--- src/rtl/time_set_if.sv ---
`default_nettype none
// ============================================================================
//  Module      : time_set_if
//  Description : Key/time bundle between the key handler and the time editor.
//  Revision    : 1.0 - initial release
// ============================================================================
interface time_set_if;
    logic [2:0] key_val;
    logic [4:0] cur_hour;
    logic [5:0] cur_min;
    logic [5:0] cur_sec;
    logic [1:0] mode;
    logic [4:0] set_hour;
    logic [5:0] set_min;
    logic [5:0] set_sec;
    logic       load;

    modport slave (
        input  key_val, cur_hour, cur_min, cur_sec,
        output mode, set_hour, set_min, set_sec, load
    );

    modport master (
        output key_val, cur_hour, cur_min, cur_sec,
        input  mode, set_hour, set_min, set_sec, load
    );
endinterface
`default_nettype wire

--- src/rtl/time_set.sv ---
`default_nettype none
// ============================================================================
//  Module      : time_set
//  Description : Key-driven hh:mm:ss editor with commit strobe and idle abandon.
//  Revision    : 1.0 - initial release
// ============================================================================
module time_set #(
    parameter int TIMEOUT_CYC = 500_000_000
) (
    input  wire logic   clk,
    input  wire logic   rst,
    time_set_if.slave   bus
);

    localparam int                  c_cnt_w    = (TIMEOUT_CYC > 1) ? $clog2(TIMEOUT_CYC) : 1;
    localparam logic [c_cnt_w-1:0]  c_cnt_last = c_cnt_w'(TIMEOUT_CYC - 1);
    localparam logic [c_cnt_w-1:0]  c_cnt_one  = c_cnt_w'(1);

    typedef enum logic [1:0] {
        RUN   = 2'd0,
        SET_H = 2'd1,
        SET_M = 2'd2,
        SET_S = 2'd3
    } state_t;

    state_t               state_q, state_d;
    logic [4:0]           hour_q,  hour_d;
    logic [5:0]           min_q,   min_d;
    logic [5:0]           sec_q,   sec_d;
    logic                 load_q,  load_d;
    logic [c_cnt_w-1:0]   idle_q,  idle_d;

    logic                 w_key_valid;
    logic [4:0]           w_hour_inc, w_hour_dec;
    logic [5:0]           w_min_inc,  w_min_dec;
    logic [5:0]           w_sec_inc,  w_sec_dec;

    // Explicit wrap compares keep each field inside its legal range.
    assign w_hour_inc = (hour_q == 5'd23) ? 5'd0  : hour_q + 5'd1;
    assign w_hour_dec = (hour_q == 5'd0)  ? 5'd23 : hour_q - 5'd1;
    assign w_min_inc  = (min_q  == 6'd59) ? 6'd0  : min_q  + 6'd1;
    assign w_min_dec  = (min_q  == 6'd0)  ? 6'd59 : min_q  - 6'd1;
    assign w_sec_inc  = (sec_q  == 6'd59) ? 6'd0  : sec_q  + 6'd1;
    assign w_sec_dec  = (sec_q  == 6'd0)  ? 6'd59 : sec_q  - 6'd1;

    assign w_key_valid = (bus.key_val >= 3'd1) && (bus.key_val <= 3'd4);

    always_comb begin
        state_d = state_q;
        hour_d  = hour_q;
        min_d   = min_q;
        sec_d   = sec_q;
        load_d  = 1'b0;
        idle_d  = idle_q;

        if (state_q == RUN) begin
            idle_d = '0;
            if (bus.key_val == 3'd1) begin
                hour_d  = bus.cur_hour;
                min_d   = bus.cur_min;
                sec_d   = bus.cur_sec;
                state_d = SET_H;
            end
        end else if (w_key_valid) begin
            // A key always wins over a coincident timeout.
            idle_d = '0;
            case (bus.key_val)
                3'd1: begin
                    case (state_q)
                        SET_H:   state_d = SET_M;
                        SET_M:   state_d = SET_S;
                        default: begin
                            state_d = RUN;
                            load_d  = 1'b1;
                        end
                    endcase
                end
                3'd2: begin
                    case (state_q)
                        SET_H:   hour_d = w_hour_inc;
                        SET_M:   min_d  = w_min_inc;
                        default: sec_d  = w_sec_inc;
                    endcase
                end
                3'd3: begin
                    case (state_q)
                        SET_H:   hour_d = w_hour_dec;
                        SET_M:   min_d  = w_min_dec;
                        default: sec_d  = w_sec_dec;
                    endcase
                end
                default: state_d = RUN;
            endcase
        end else if (idle_q == c_cnt_last) begin
            state_d = RUN;
            idle_d  = '0;
        end else begin
            idle_d = idle_q + c_cnt_one;
        end
    end

    always_ff @(posedge clk) begin
        if (rst) begin
            state_q <= RUN;
            hour_q  <= 5'd0;
            min_q   <= 6'd0;
            sec_q   <= 6'd0;
            load_q  <= 1'b0;
            idle_q  <= '0;
        end else begin
            state_q <= state_d;
            hour_q  <= hour_d;
            min_q   <= min_d;
            sec_q   <= sec_d;
            load_q  <= load_d;
            idle_q  <= idle_d;
        end
    end

    assign bus.mode     = state_q;
    assign bus.set_hour = hour_q;
    assign bus.set_min  = min_q;
    assign bus.set_sec  = sec_q;
    assign bus.load     = load_q;

endmodule
`default_nettype wire

--- src/flat_wrapper.sv ---
// flat-port wrapper written by rule: the top's interface ports become plain ports
module time_set_flat 
#(
    parameter int TIMEOUT_CYC = 500_000_000
)
  (clk, rst, bus_key_val, bus_cur_hour, bus_cur_min, bus_cur_sec, bus_mode, bus_set_hour, bus_set_min, bus_set_sec, bus_load);
  time_set_if bus_i ();
  input  wire logic clk;
  input  wire logic rst;
  input wire logic [$bits(bus_i.key_val)-1:0] bus_key_val;
  input wire logic [$bits(bus_i.cur_hour)-1:0] bus_cur_hour;
  input wire logic [$bits(bus_i.cur_min)-1:0] bus_cur_min;
  input wire logic [$bits(bus_i.cur_sec)-1:0] bus_cur_sec;
  output wire logic [$bits(bus_i.mode)-1:0] bus_mode;
  output wire logic [$bits(bus_i.set_hour)-1:0] bus_set_hour;
  output wire logic [$bits(bus_i.set_min)-1:0] bus_set_min;
  output wire logic [$bits(bus_i.set_sec)-1:0] bus_set_sec;
  output wire logic [$bits(bus_i.load)-1:0] bus_load;
  assign bus_i.key_val = bus_key_val;
  assign bus_i.cur_hour = bus_cur_hour;
  assign bus_i.cur_min = bus_cur_min;
  assign bus_i.cur_sec = bus_cur_sec;
  assign bus_mode = bus_i.mode;
  assign bus_set_hour = bus_i.set_hour;
  assign bus_set_min = bus_i.set_min;
  assign bus_set_sec = bus_i.set_sec;
  assign bus_load = bus_i.load;
  time_set #(.TIMEOUT_CYC(TIMEOUT_CYC)) u_core (.clk(clk), .rst(rst), .bus(bus_i));
endmodule
--- config.mk ---
export PLATFORM = asap7
export DESIGN_NAME = time_set_flat
export DESIGN_NICKNAME = d
export VERILOG_FILES = /design/src/rtl/time_set_if.sv /design/src/rtl/time_set.sv /design/src/flat_wrapper.sv
export SDC_FILE = /design/constraint.sdc
export NUM_CORES = 1
export LEC_CHECK = 0
export ABC_AREA = 1
export ABC_CLOCK_PERIOD_IN_PS = 180
export BUFFER_PORTS_ARGS = -buffer_cell BUFx2_ASAP7_75t_R
export CORE_MARGIN = 1
export CORE_UTILIZATION = 54
export CORNER = BC
export CTS_CLUSTER_SIZE = 25
export DETAILED_ROUTE_END_ITERATION = 6
export HOLD_SLACK_MARGIN = 2.0
export PLACE_DENSITY = 0.79
export SLEW_MARGIN = 20
export SYNTH_ARGS = -nofsm -noshare
export SYNTH_HDL_FRONTEND = slang
export SYNTH_SLANG_ARGS = --single-unit
--- constraint.sdc ---
# times in ps, capacitances in fF
create_clock -name clk -period 180 [get_ports clk]
set_input_delay 54 -clock clk [delete_from_list [all_inputs] [get_ports clk]]
set_output_delay 54 -clock clk [all_outputs]
set_load 1 [all_outputs]
### After elaboration in Yosys (flattened, before gate mapping)

Cells that the tools add are included.

* $lt $le $gt $ge: 2
* equality and inequality tests: 17
* bitwise operators: 2
* $add $sub $neg: 7
* reduce and logical (&&, ||, !) cells: 16
* muxes and demuxes: 31

Operator list (count)
* $mux W6: 14
* $mux W5: 7
* $add A29 B1 Y29 const B: 1
* $eq A29 B29 Y1 const B: 1
* $pmux W6 S2: 2
* $reduce_and A5 Y1: 3
* $add A6 B1 Y6 const B: 2
* $eq A6 B6 Y1 const B: 2
* $logic_not A6 Y1: 2
* $ne A3 B1 Y1 const B: 4
* $sub A6 B1 Y6 const B: 2
* $pmux W5 S2: 1
* $mux W2: 4
* $pmux W2 S2: 2
* $reduce_or A4 Y1: 2
* $eq A3 B2 Y1 const B: 2
* $ne A3 B2 Y1 const B: 2
* $reduce_bool A3 Y1: 2
* $add A5 B1 Y5 const B: 1
* $eq A5 B5 Y1 const B: 1
* $logic_not A5 Y1: 1
* $sub A5 B1 Y5 const B: 1
* $reduce_or A2 Y1: 2
* $eq A3 B1 Y1 const B: 1
* other kinds (12): 13

* word-level logic and storage cells: 81
* register bits after elaboration: 49
* bits of input ports: 22

### Longest topological paths before layout

Gate-level depths: netlist of run 1.

* depth in word-level cells: 6
* depth in mapped cells: 10

### Least setup slack after synthesis of run 1

OpenSTA, ideal clock, no wires.

* path kind: register -> register
* start point: reg u_core.idle_q[0]
* end point: reg u_core.idle_q[15]
* setup slack: -18.4 ps
* cell stages (with the launch flop): 9
* data arrival time: 183.0 ps
* path buffers: 0
* clock period less this slack: 198.4 ps
* library setup time: 15.4 ps
* required time: 164.6 ps
* path through: DFFHQNx1 > NOR2x2 > NAND2x2 > NOR2x2 > NAND2x2 > NOR2x1 > NAND2x1 > XNOR2x2 > NOR2x1

* cells in the longest elaborated chain, start to end: 2

RTL lines
* start: declaration: RTL line time_set.sv:31 `logic [c_cnt_w-1:0] idle_q, idle_d;`
* start signal: assignment: RTL line time_set.sv:116 `idle_q <= idle_d;`
* branches (longest 2 deep; another with $add A29 B1 Y29)

Parallel ways; which one is timed is not known.
A chain may end at the register's enable or synchronous reset.

### Worst setup path after layout of run 1

* start point: reg u_core.state_q[0] (netlist: u_core.bus.mode[0])
* end point: reg u_core.sec_q[1] (netlist: u_core.bus.set_sec[1])

* cells in the longest elaborated chain, start to end: 4

RTL lines
* start: declaration: RTL line time_set.sv:26 `state_t state_q, state_d;`
* start signal: assignment: RTL line time_set.sv:111 `state_q <= state_d;`
* $eq A2 B1 Y1 / $eq A2 B2 Y1 (equally long branches): RTL line time_set.sv:79, time_set.sv:86
* $reduce_or A2 Y1 (no source line)
* $ne A3 B2 Y1 (no source line)
* $reduce_and A5 Y1 (no source line)
* end signal: assignment: RTL line time_set.sv:107 `sec_q <= 6'd0;`
* end signal: assignment: RTL line time_set.sv:114 `sec_q <= sec_d;`
* end: declaration: RTL line time_set.sv:29 `logic [5:0] sec_q, sec_d;`

Parallel ways exist; a longest one is shown, timed or not.

==> flow_summary.yaml, run 1 <==
yosys:
  ys_seq_area_share_pct: 27.3
  synth_area_sq_um: 52.3
  ys_ff_latch: 49
  syn_area_per_cell_sq_um: 0.118
  synthCells: 442
  syn_nets: 464
  yosys_warnings: 1
  synth_cell_types: 28
outcome:
  status: "finished, violations left"
  violations: "setup timing"
critical_path:
  crit_path_start_kind: "register"
  cp.arrival_ps: 223
  worst-setup-path-type: "register to register"
  crit_required_ps: 217
  path_max_fanout: 6
  end_kind: "register"
sta:
  post-route-period-util_pct: 103
  slew_violations: 0
  finalSetupViolations: 36
  layout_min_cycle_time_ps: 186
  worst_clock_skew_ps: 5.06
  fmax_mhz: 5390
  grt_setup_unrepaired: "true"
  layout_setup_ws_ps: -5.61
  relSlewSlack_pct: 82.9
  report.final.hold_viol_count: 0
  whs_ps: 31.0
  worstMarginPinSlew_ps: 54.7
cts:
  insertion_delay_ps: 44
  cts_sinks: 49
  clk_path_buf_depth: 2
  root_buffer: "BUFx2"
  cts_inserted_buffers: 5
  htree_num_levels: 2
  clk_pin_slew_ps: 36
  cts_tree: "built"
layout:
  fillers: 498
  drive_gt1_share_pct: 45.2
  seq_area_sq_um: 14.4
  stdcell_count: 645
  antenna-diode-count: 0
  nets: 594
  fin_util_pct: 71.3
  mostFrequentLayoutCells: "BUFx3 (92), NOR2x1 (58), NAND2x1 (54)"
  mostFrequentLayoutCell: "BUFx3"
  multi_input_area_sq_um: 35.5
  syn_to_final_growth_pct: 29.5
placement:
  dpl.cell_count: 599
  dp_hpwl_um: 766
  gp_congestion: 0.520
  dp_slack_ps: -31.1
  portBuffers: 41
global_route:
  track_usage_pct: 9.20
  use_m3_pct: 20.8
  grt_remaining_overflow: 0
  grt_max_degree: 18
  use_m2_pct: 18.7
  grt_pass1_wl_um: 1680
  grt-busiest-layer: "M3"
  grt_pass1_vias: 3935
  grtUsagem4_pct: 2.76
job:
  cap_violations: 0
pwr:
  peakVddDrop_mv: 4.62
  p_total_uw: 920
  leakage_uw: 0.0490
  power_density_nw_per_um2: 13600
floorplan:
  die_w_um: 11.8
  start_util_pct: 55.0
  die-area_sq_um: 140
  io_pins: 42
  core_sq_um: 95.0
  die_h_um: 11.8
  placementRows: 36
detailed_routing:
  final_antenna_net_count: 0
  dr.pass1.iters: 2
  drt_iter0_drc: 28
  vias: 3990
  wl_per_cell_um: 1.60
  routed_wl_um: 1030
  drc: 0
  viasPerCell: 6.19
min_path:
  hp-class: "input port to register"
-- timing repair --
| action | in CTS | in global routing |
|---|---|---|
| gates cloned | 1 | 2 |
| pin swaps | 15 | 21 |
| hold buffers | 0 | 0 |
| setup buffers | 20 | 19 |
| endpoints found under the setup margin | 26 | 60 |
| resized for setup | 28 | 20 |
-- kinds of logic after synthesis --
kind of cell | synth area share [%]
AOI/OAI and AO/OA | 20.1
and+or+nand+nor | 37.6
DFF | 27.3
xor gates and xnor gates | 7.36
buffers and inverters | 7.67
-- metrics by stage --
stage	area (sq um)	TNS, ps
global placement	62.3	-808
floorplan	53.1	-96.6
detailed placement	62.3	-900
global route	67.7	-477
finish	67.7	-93.2
CTS	65.2	-90.1
-- cell type report --
| class | count | share of cell area (%) |
|---|---|---|
| multi-input combinational | 322 | 52.4 |
| sequential | 49 | 21.2 |
| timing repair buffer | 138 | 17.8 |
| inverter | 55 | 4.37 |
| tap | 72 | 3.10 |
| clock buffer | 7 | 0.990 |
| clock inverter | 1 | 0.108 |
| timing repair inverter | 1 | 0.0861 |
-- flip-flops by register name, indices dropped and copies added, names as in the netlist --
| register | count |
|---|---|
| u_core.bus.mode | 2 |
| u_core.bus.load | 1 |
| u_core.idle_q | 29 |
| u_core.bus.set_hour | 5 |
| u_core.bus.set_sec | 6 |
| u_core.bus.set_min | 6 |
-- synth_stat cells (all sizes together) --
| master | n | area share, % |
|---|---|---|
| AOI21 | 30 | 6.7 |
| AOI211 | 2 | 0.67 |
| XNOR2 | 3 | 0.92 |
| AND4 | 10 | 2.0 |
| DFFHQN | 49 | 27 |
| OA21 | 15 | 2.9 |
| OR2 | 2 | 0.33 |
| AND2 | 15 | 2.7 |
| OAI21 | 25 | 5.6 |
| INV | 55 | 5.1 |
| NAND2 | 62 | 11 |
| AO21 | 25 | 4.2 |
| NOR2 | 77 | 14 |
| OR4 | 3 | 0.59 |
| AND3 | 15 | 2.5 |
| NAND3 | 9 | 2.8 |
| XOR2 | 21 | 6.4 |
| BUF | 16 | 2.6 |
| NOR3 | 8 | 2.5 |
-- worst max-delay path, stage by stage, from the launching register on --
cell,delay (ps)
DFFHQNx1,47
BUFx3,16
AND2x4,18
INVx8,7
NOR2x2,9
OAI21x1,17
NOR2x2,18
INVx4,14
AO21x1,19
AOI21x1,10
-- power by group --
part / switching [uW] / internal, uW
Sequential: 8.71 / 424
Combinational: 135 / 124
Clock: 143 / 86.3
Total: 286 / 634
-- routing by layer --
layer,routed length [um],vias to the layer above
M4,61,33
M5,25,0
M2,365,2148
M1,-,1668
M6,0,0
M3,577,141
M7,0,-
-- final timing paths --
kind | from | to | slack [ps] | cells past startpoint
max | u_core.bus.mode[0] | u_core.bus.set_sec[1] | -6 | 9
min | bus_cur_min[0] | u_core.bus.set_min[0] | 31 | 4
max reg2reg | u_core.bus.mode[0] | u_core.bus.set_sec[1] | -6 | 9
min reg2reg | u_core.idle_q[28] | u_core.idle_q[28] | 47 | 2
No activity file was read; power rests on OpenSTA's default activity.
==> run 2, diff against run 1 <==
--- a/config.mk
+++ b/config.mk
@@ -5,16 +5,15 @@
 export SDC_FILE = /design/constraint.sdc
 export NUM_CORES = 1
 export LEC_CHECK = 0
-export ABC_AREA = 1
 export ABC_CLOCK_PERIOD_IN_PS = 180
 export BUFFER_PORTS_ARGS = -buffer_cell BUFx2_ASAP7_75t_R
 export CORE_MARGIN = 1
-export CORE_UTILIZATION = 54
+export CORE_UTILIZATION = 53
 export CORNER = BC
 export CTS_CLUSTER_SIZE = 25
 export DETAILED_ROUTE_END_ITERATION = 6
 export HOLD_SLACK_MARGIN = 2.0
-export PLACE_DENSITY = 0.79
+export PLACE_DENSITY = 0.78
 export SLEW_MARGIN = 20
 export SYNTH_ARGS = -nofsm -noshare
 export SYNTH_HDL_FRONTEND = slang
==> flow_summary.yaml, run 2 <==
yosys:
  async_flop_share_pct: 0
  synthCells: 379
  netlist_top_cells_area: "DFFHQNx1 (30%), AND3x1 (5.9%), NAND2x1 (5.3%)"
  synth_top_area_share_pct: 30.1
  syn_area_per_cell_sq_um: 0.125
  yosys.area.top_type: "DFFHQNx1"
  yosys_warnings: 1
  ys_ff_latch: 49
  ys_seq_area_share_pct: 30.1
  yosysMostFrequentCell: "DFFHQNx1"
  synthTopCellsByCount: "DFFHQNx1 (49), AND3x1 (32), NAND2x1 (29)"
  synthFlopType: "DFFHQNx1"
  syn_nets: 401
  synth_area_sq_um: 47.5
  synth_cell_types: 39
layout:
  antenna-diode-count: 0
  mostFrequentLayoutCell: "BUFx3"
  fillers: 347
  regMostFlops: "u_core.idle_q"
  mostFrequentLayoutCells: "BUFx3 (130), BUFx2 (41), DFFHQNx1 (40)"
  seq_area_sq_um: 14.4
  nets: 569
  multi_input_area_sq_um: 30.1
  syn_to_final_growth_pct: 39.8
  drive_gt1_share_pct: 57.4
  largest_reg_flops: 29
critical_path:
  crit_required_ps: 215
  end_kind: "register"
  worst-setup-path-type: "register to register"
  path_max_fanout: 5
  reg2reg_slack_ps: -30
  crit_path_start_kind: "register"
  cp.arrival_ps: 244
cts:
  cts_tree: "built"
  root_buffer: "BUFx2"
  cts_inserted_buffers: 5
  clk_path_buf_depth: 2
  cts_sinks: 49
  clk_pin_slew_ps: 39
  htree_num_levels: 2
  insertion_delay_ps: 47
detailed_routing:
  viasPerCell: 7.40
  drt_iter0_drc: 118
  wl_per_cell_um: 2.16
  dr.pass1.iters: 4
  drc: 0
  vias: 4551
  final_antenna_net_count: 0
  routed_wl_um: 1330
floorplan:
  die_h_um: 11.5
  die_w_um: 11.5
  io_pins: 42
  die-area_sq_um: 131
  placementRows: 34
  core_sq_um: 86.3
  start_util_pct: 55.1
global_route:
  track_usage_pct: 10.5
  grt_max_degree: 18
  grt_pass1_wl_um: 1850
  grt_remaining_overflow: 0
  grt_pass1_vias: 3948
pwr:
  power_density_nw_per_um2: 13500
  leakage_uw: 0.0545
  peakVddDrop_mv: 5.14
sta:
  relSlewSlack_pct: 81.7
  finalSetupViolations: 34
  post-route-period-util_pct: 117
  worst_clock_skew_ps: 6.37
  finalSetupTns_ps: -469
  grt_setup_unrepaired: "true"
  fmax_mhz: 4770
  report.final.hold_viol_count: 0
  layout_setup_ws_ps: -29.8
  worstMarginPinSlew_ps: 58.7
  layout_min_cycle_time_ps: 210
  slew_violations: 0
job:
  cap_violations: 0
min_path:
  hp-class: "input port to register"
placement:
  dp_hpwl_um: 823
  gp_congestion: 0.564
  dp_slack_ps: -25.6
  portBuffers: 41
outcome:
  status: "finished, violations left"
  violations: "setup timing"
[run 2: cell count changes after synthesis, moves of 20 or more]
cell and change:
AOI21x1 -25, INVx1 -20, NAND2x1 -31, NOR2x1 -60, OA211x2 +20, OR3x1 +28
[run 2: what timing repair did]
action,CTS,global route
gates resized for setup,38,35
hold buffers,0,0
setup buffers,31,26
pin swaps,20,35
gates cloned,2,3
endpoints found under the setup margin,42,51
[run 2: metal layers]
metal  track usage [%]  wire length, um  up-vias
M2                24.0              448     2404
M3                22.1              677      382
M1                   -                -     1710
M5                1.99               39        0
M7                   0                0        -
M6                   0                0        0
M4                2.34              165       55
[run 2: cell families after synthesis]
group,after synthesis,synth area share [%]
DFF,49,30.1
xor gates and xnor gates,13,4.39
and+or+nand+nor,162,32.1
AOI/OAI and AO/OA,96,25.0
buffers and inverters,59,8.44
[run 2: layout make-up]
| type | count | area share [%] |
|---|---|---|
| clock buffer | 5 | 0.549 |
| clock inverter | 2 | 0.285 |
| inverter | 28 | 2.63 |
| multi-input combinational | 272 | 45.3 |
| sequential | 49 | 21.7 |
| tap | 68 | 2.99 |
| timing repair buffer | 191 | 26.6 |
[run 2: critical path, stage by stage (launching register included)]
cell and delay (ps):
DFFHQNx1 43, OR4x1 32, OR4x2 34, BUFx3 15, OR3x1 24, BUFx6f 17
OR3x1 23, AOI211x1 12
[run 2: worst paths after layout]
check,to,start,depth (start not counted)
setup / recovery,u_core.idle_q[23],u_core.idle_q[0],7
hold / removal,u_core.bus.set_sec[2],bus_cur_sec[2],3
setup reg to reg,u_core.idle_q[23],u_core.idle_q[0],7
hold reg to reg,u_core.idle_q[26],u_core.idle_q[26],1
[run 2: through the flow]
step	hold slack [ps]	area, sq um	instances	total power (uW)	utilization, %
3_3_place_gp	41.9	59.1	554	658	68.5
6_report	31.3	66.4	615	898	77.0
2_1_floorplan	40.6	48.6	379	601	-
5_1_grt	30.7	66.4	615	913	77.0
4_1_cts	33.8	62.9	588	863	72.9
3_5_place_dp	43.4	59.1	554	661	68.5
[run 2: power breakdown]
group          internal (uW)  switching (uW)
clock                   47.7             152
combinational            146             121
sequential               423            8.32
==> run 3, diff against run 2 <==
--- a/config.mk
+++ b/config.mk
@@ -13,7 +13,8 @@
 export CTS_CLUSTER_SIZE = 25
 export DETAILED_ROUTE_END_ITERATION = 6
 export HOLD_SLACK_MARGIN = 2.0
-export PLACE_DENSITY = 0.78
+export MAX_ROUTING_LAYER = M5
+export PLACE_DENSITY = 0.81
 export SLEW_MARGIN = 20
 export SYNTH_ARGS = -nofsm -noshare
 export SYNTH_HDL_FRONTEND = slang
==> flow_summary.yaml, run 3 (synthesized netlist as in run 2, its figures left out) <==
critical_path:
  cp_cell_sequence: "OR4x1 -> OR4x2 -> OR4x1 -> BUFx6f -> OR4x1 -> AOI211x1"
  slowest_delay_ps: 44
  ff2ff_path_depth: 6
  cpLargestDelayFamily: "simple AND/OR/NAND/NOR gates"
  end_kind: "register"
  crit_path_start_kind: "register"
  worst-setup-path-type: "register to register"
  crit_buf_inv: 1
  path_max_fanout: 7
  cp.arrival_ps: 246
  crit_required_ps: 215
  crit_slowest_cell: "DFFHQNx1"
  worst-path-stages: 6
  crit_top_cell: "OR4x1"
floorplan:
  io_pins: 42
  core_sq_um: 86.3
  die_h_um: 11.5
  die_w_um: 11.5
  start_util_pct: 55.1
  placementRows: 34
  die-area_sq_um: 131
global_route:
  grt_pass1_vias: 4178
  grt-busiest-layer: "M3"
  use_m2_pct: 24.8
  grtUsagem4_pct: 2.10
  grt_remaining_overflow: 0
  grt_max_degree: 19
  track_usage_pct: 14.9
  grt_pass1_wl_um: 2010
  use_m3_pct: 25.4
sta:
  relSlewSlack_pct: 80.7
  layout_min_cycle_time_ps: 211
  worstMarginPinSlew_ps: 61.7
  post-route-period-util_pct: 117
  finalSetupViolations: 46
  layout_setup_ws_ps: -31.1
  fmax_mhz: 4740
  report.final.hold_viol_count: 0
  worst_clock_skew_ps: 6.19
  grt_setup_unrepaired: "true"
  slew_violations: 0
  whs_ps: 32.1
layout:
  stdcell_count: 622
  mostFrequentLayoutCell: "BUFx3"
  fillers: 359
  regMostFlops: "u_core.idle_q"
  nets: 575
  syn_to_final_growth_pct: 42.2
  antenna-diode-count: 0
  largest_reg_flops: 29
  drive_gt1_share_pct: 57.6
  mostFrequentLayoutCells: "BUFx3 (132), DFFHQNx1 (40), BUFx2 (38)"
pwr:
  peakVddDrop_mv: 6.36
  leakage_uw: 0.0559
  power_density_nw_per_um2: 14000
job:
  cap_violations: 0
cts:
  root_buffer: "BUFx2"
  cts_tree: "built"
  htree_num_levels: 2
  clk_pin_slew_ps: 42
  cts_inserted_buffers: 5
  cts_sinks: 49
  insertion_delay_ps: 46
  clk_path_buf_depth: 2
detailed_routing:
  viasPerCell: 7.61
  wl_per_cell_um: 2.30
  final_antenna_net_count: 0
  routed_wl_um: 1430
  vias: 4734
  drt_iter0_drc: 147
  drc: 0
  dr.pass1.iters: 4
placement:
  dp_hpwl_um: 784
  gp_congestion: 0.616
  dpl.cell_count: 556
  dp_slack_ps: -25.5
  portBuffers: 41
outcome:
  status: "finished, violations left"
  violations: "setup timing"
min_path:
  holdPathStages: 3
  hp-class: "input port to register"
==> run 3: cell types whose count changed in the layout (fill, tap and decap cells not counted), sizes merged <==
cell and delta:
BUF +6, CKINVDC +1
==> run 3: tightest hold or removal path, delay by kind of cell <==
family                 cells  cell delay (ps)
AOI/OAI and AO/OA          1               16
and+or+nand+nor            1               12
buffers and inverters      1               11
==> run 3: stage by stage <==
stage | total power, uW | TNS [ps] | instance area [sq um] | util [%]
detailed placement | 658 | -743 | 59.3 | 68.7
floorplan | 601 | -991 | 48.6 | -
global route | 959 | -735 | 67.5 | 78.3
finish | 946 | -622 | 67.5 | 78.3
CTS | 900 | -460 | 64.3 | 74.6
global placement | 656 | -653 | 59.3 | 68.7
==> run 3: final cells by class <==
type / instances / area (sq um) / share of cell area [%]
Clock buffer: 5 / 0.365 / 0.540
Clock inverter: 3 / 0.525 / 0.777
Inverter: 28 / 1.71 / 2.53
Multi-Input combinational cell: 272 / 30.0 / 44.4
Sequential cell: 49 / 14.4 / 21.4
Tap cell: 68 / 1.98 / 2.94
Timing Repair Buffer: 197 / 18.6 / 27.5
==> run 3: timing repair <==
action                     in CTS  in global routing
pin swaps                      16                 37
setup buffers                  37                 21
resized for setup              43                 44
gates cloned                    4                  0
setup endpoints to repair      46                 61
hold buffers                    0                  0
==> run 3: per-layer routing <==
layer | share of wire (%) | wire length [um]
M6 | 0 | 0
M7 | 0 | 0
M3 | 52 | 745
M2 | 31 | 447
M4 | 13 | 180
M5 | 4.1 | 58
==> run 3: report_power, final <==
part / total (uW) / switching, uW / internal, uW
sequential: 433 / 8.64 / 424
combinational: 280 / 125 / 155
clock: 233 / 173 / 59.2
==> run 3: path summary, 6_finish.rpt <==
path / start / to / slack, ps
max: u_core.idle_q[3] / u_core.idle_q[26] / -31
min: bus_cur_sec[2] / u_core.bus.set_sec[2] / 32
max reg2reg: u_core.idle_q[3] / u_core.idle_q[26] / -31
min reg2reg: u_core.idle_q[26] / u_core.idle_q[26] / 46
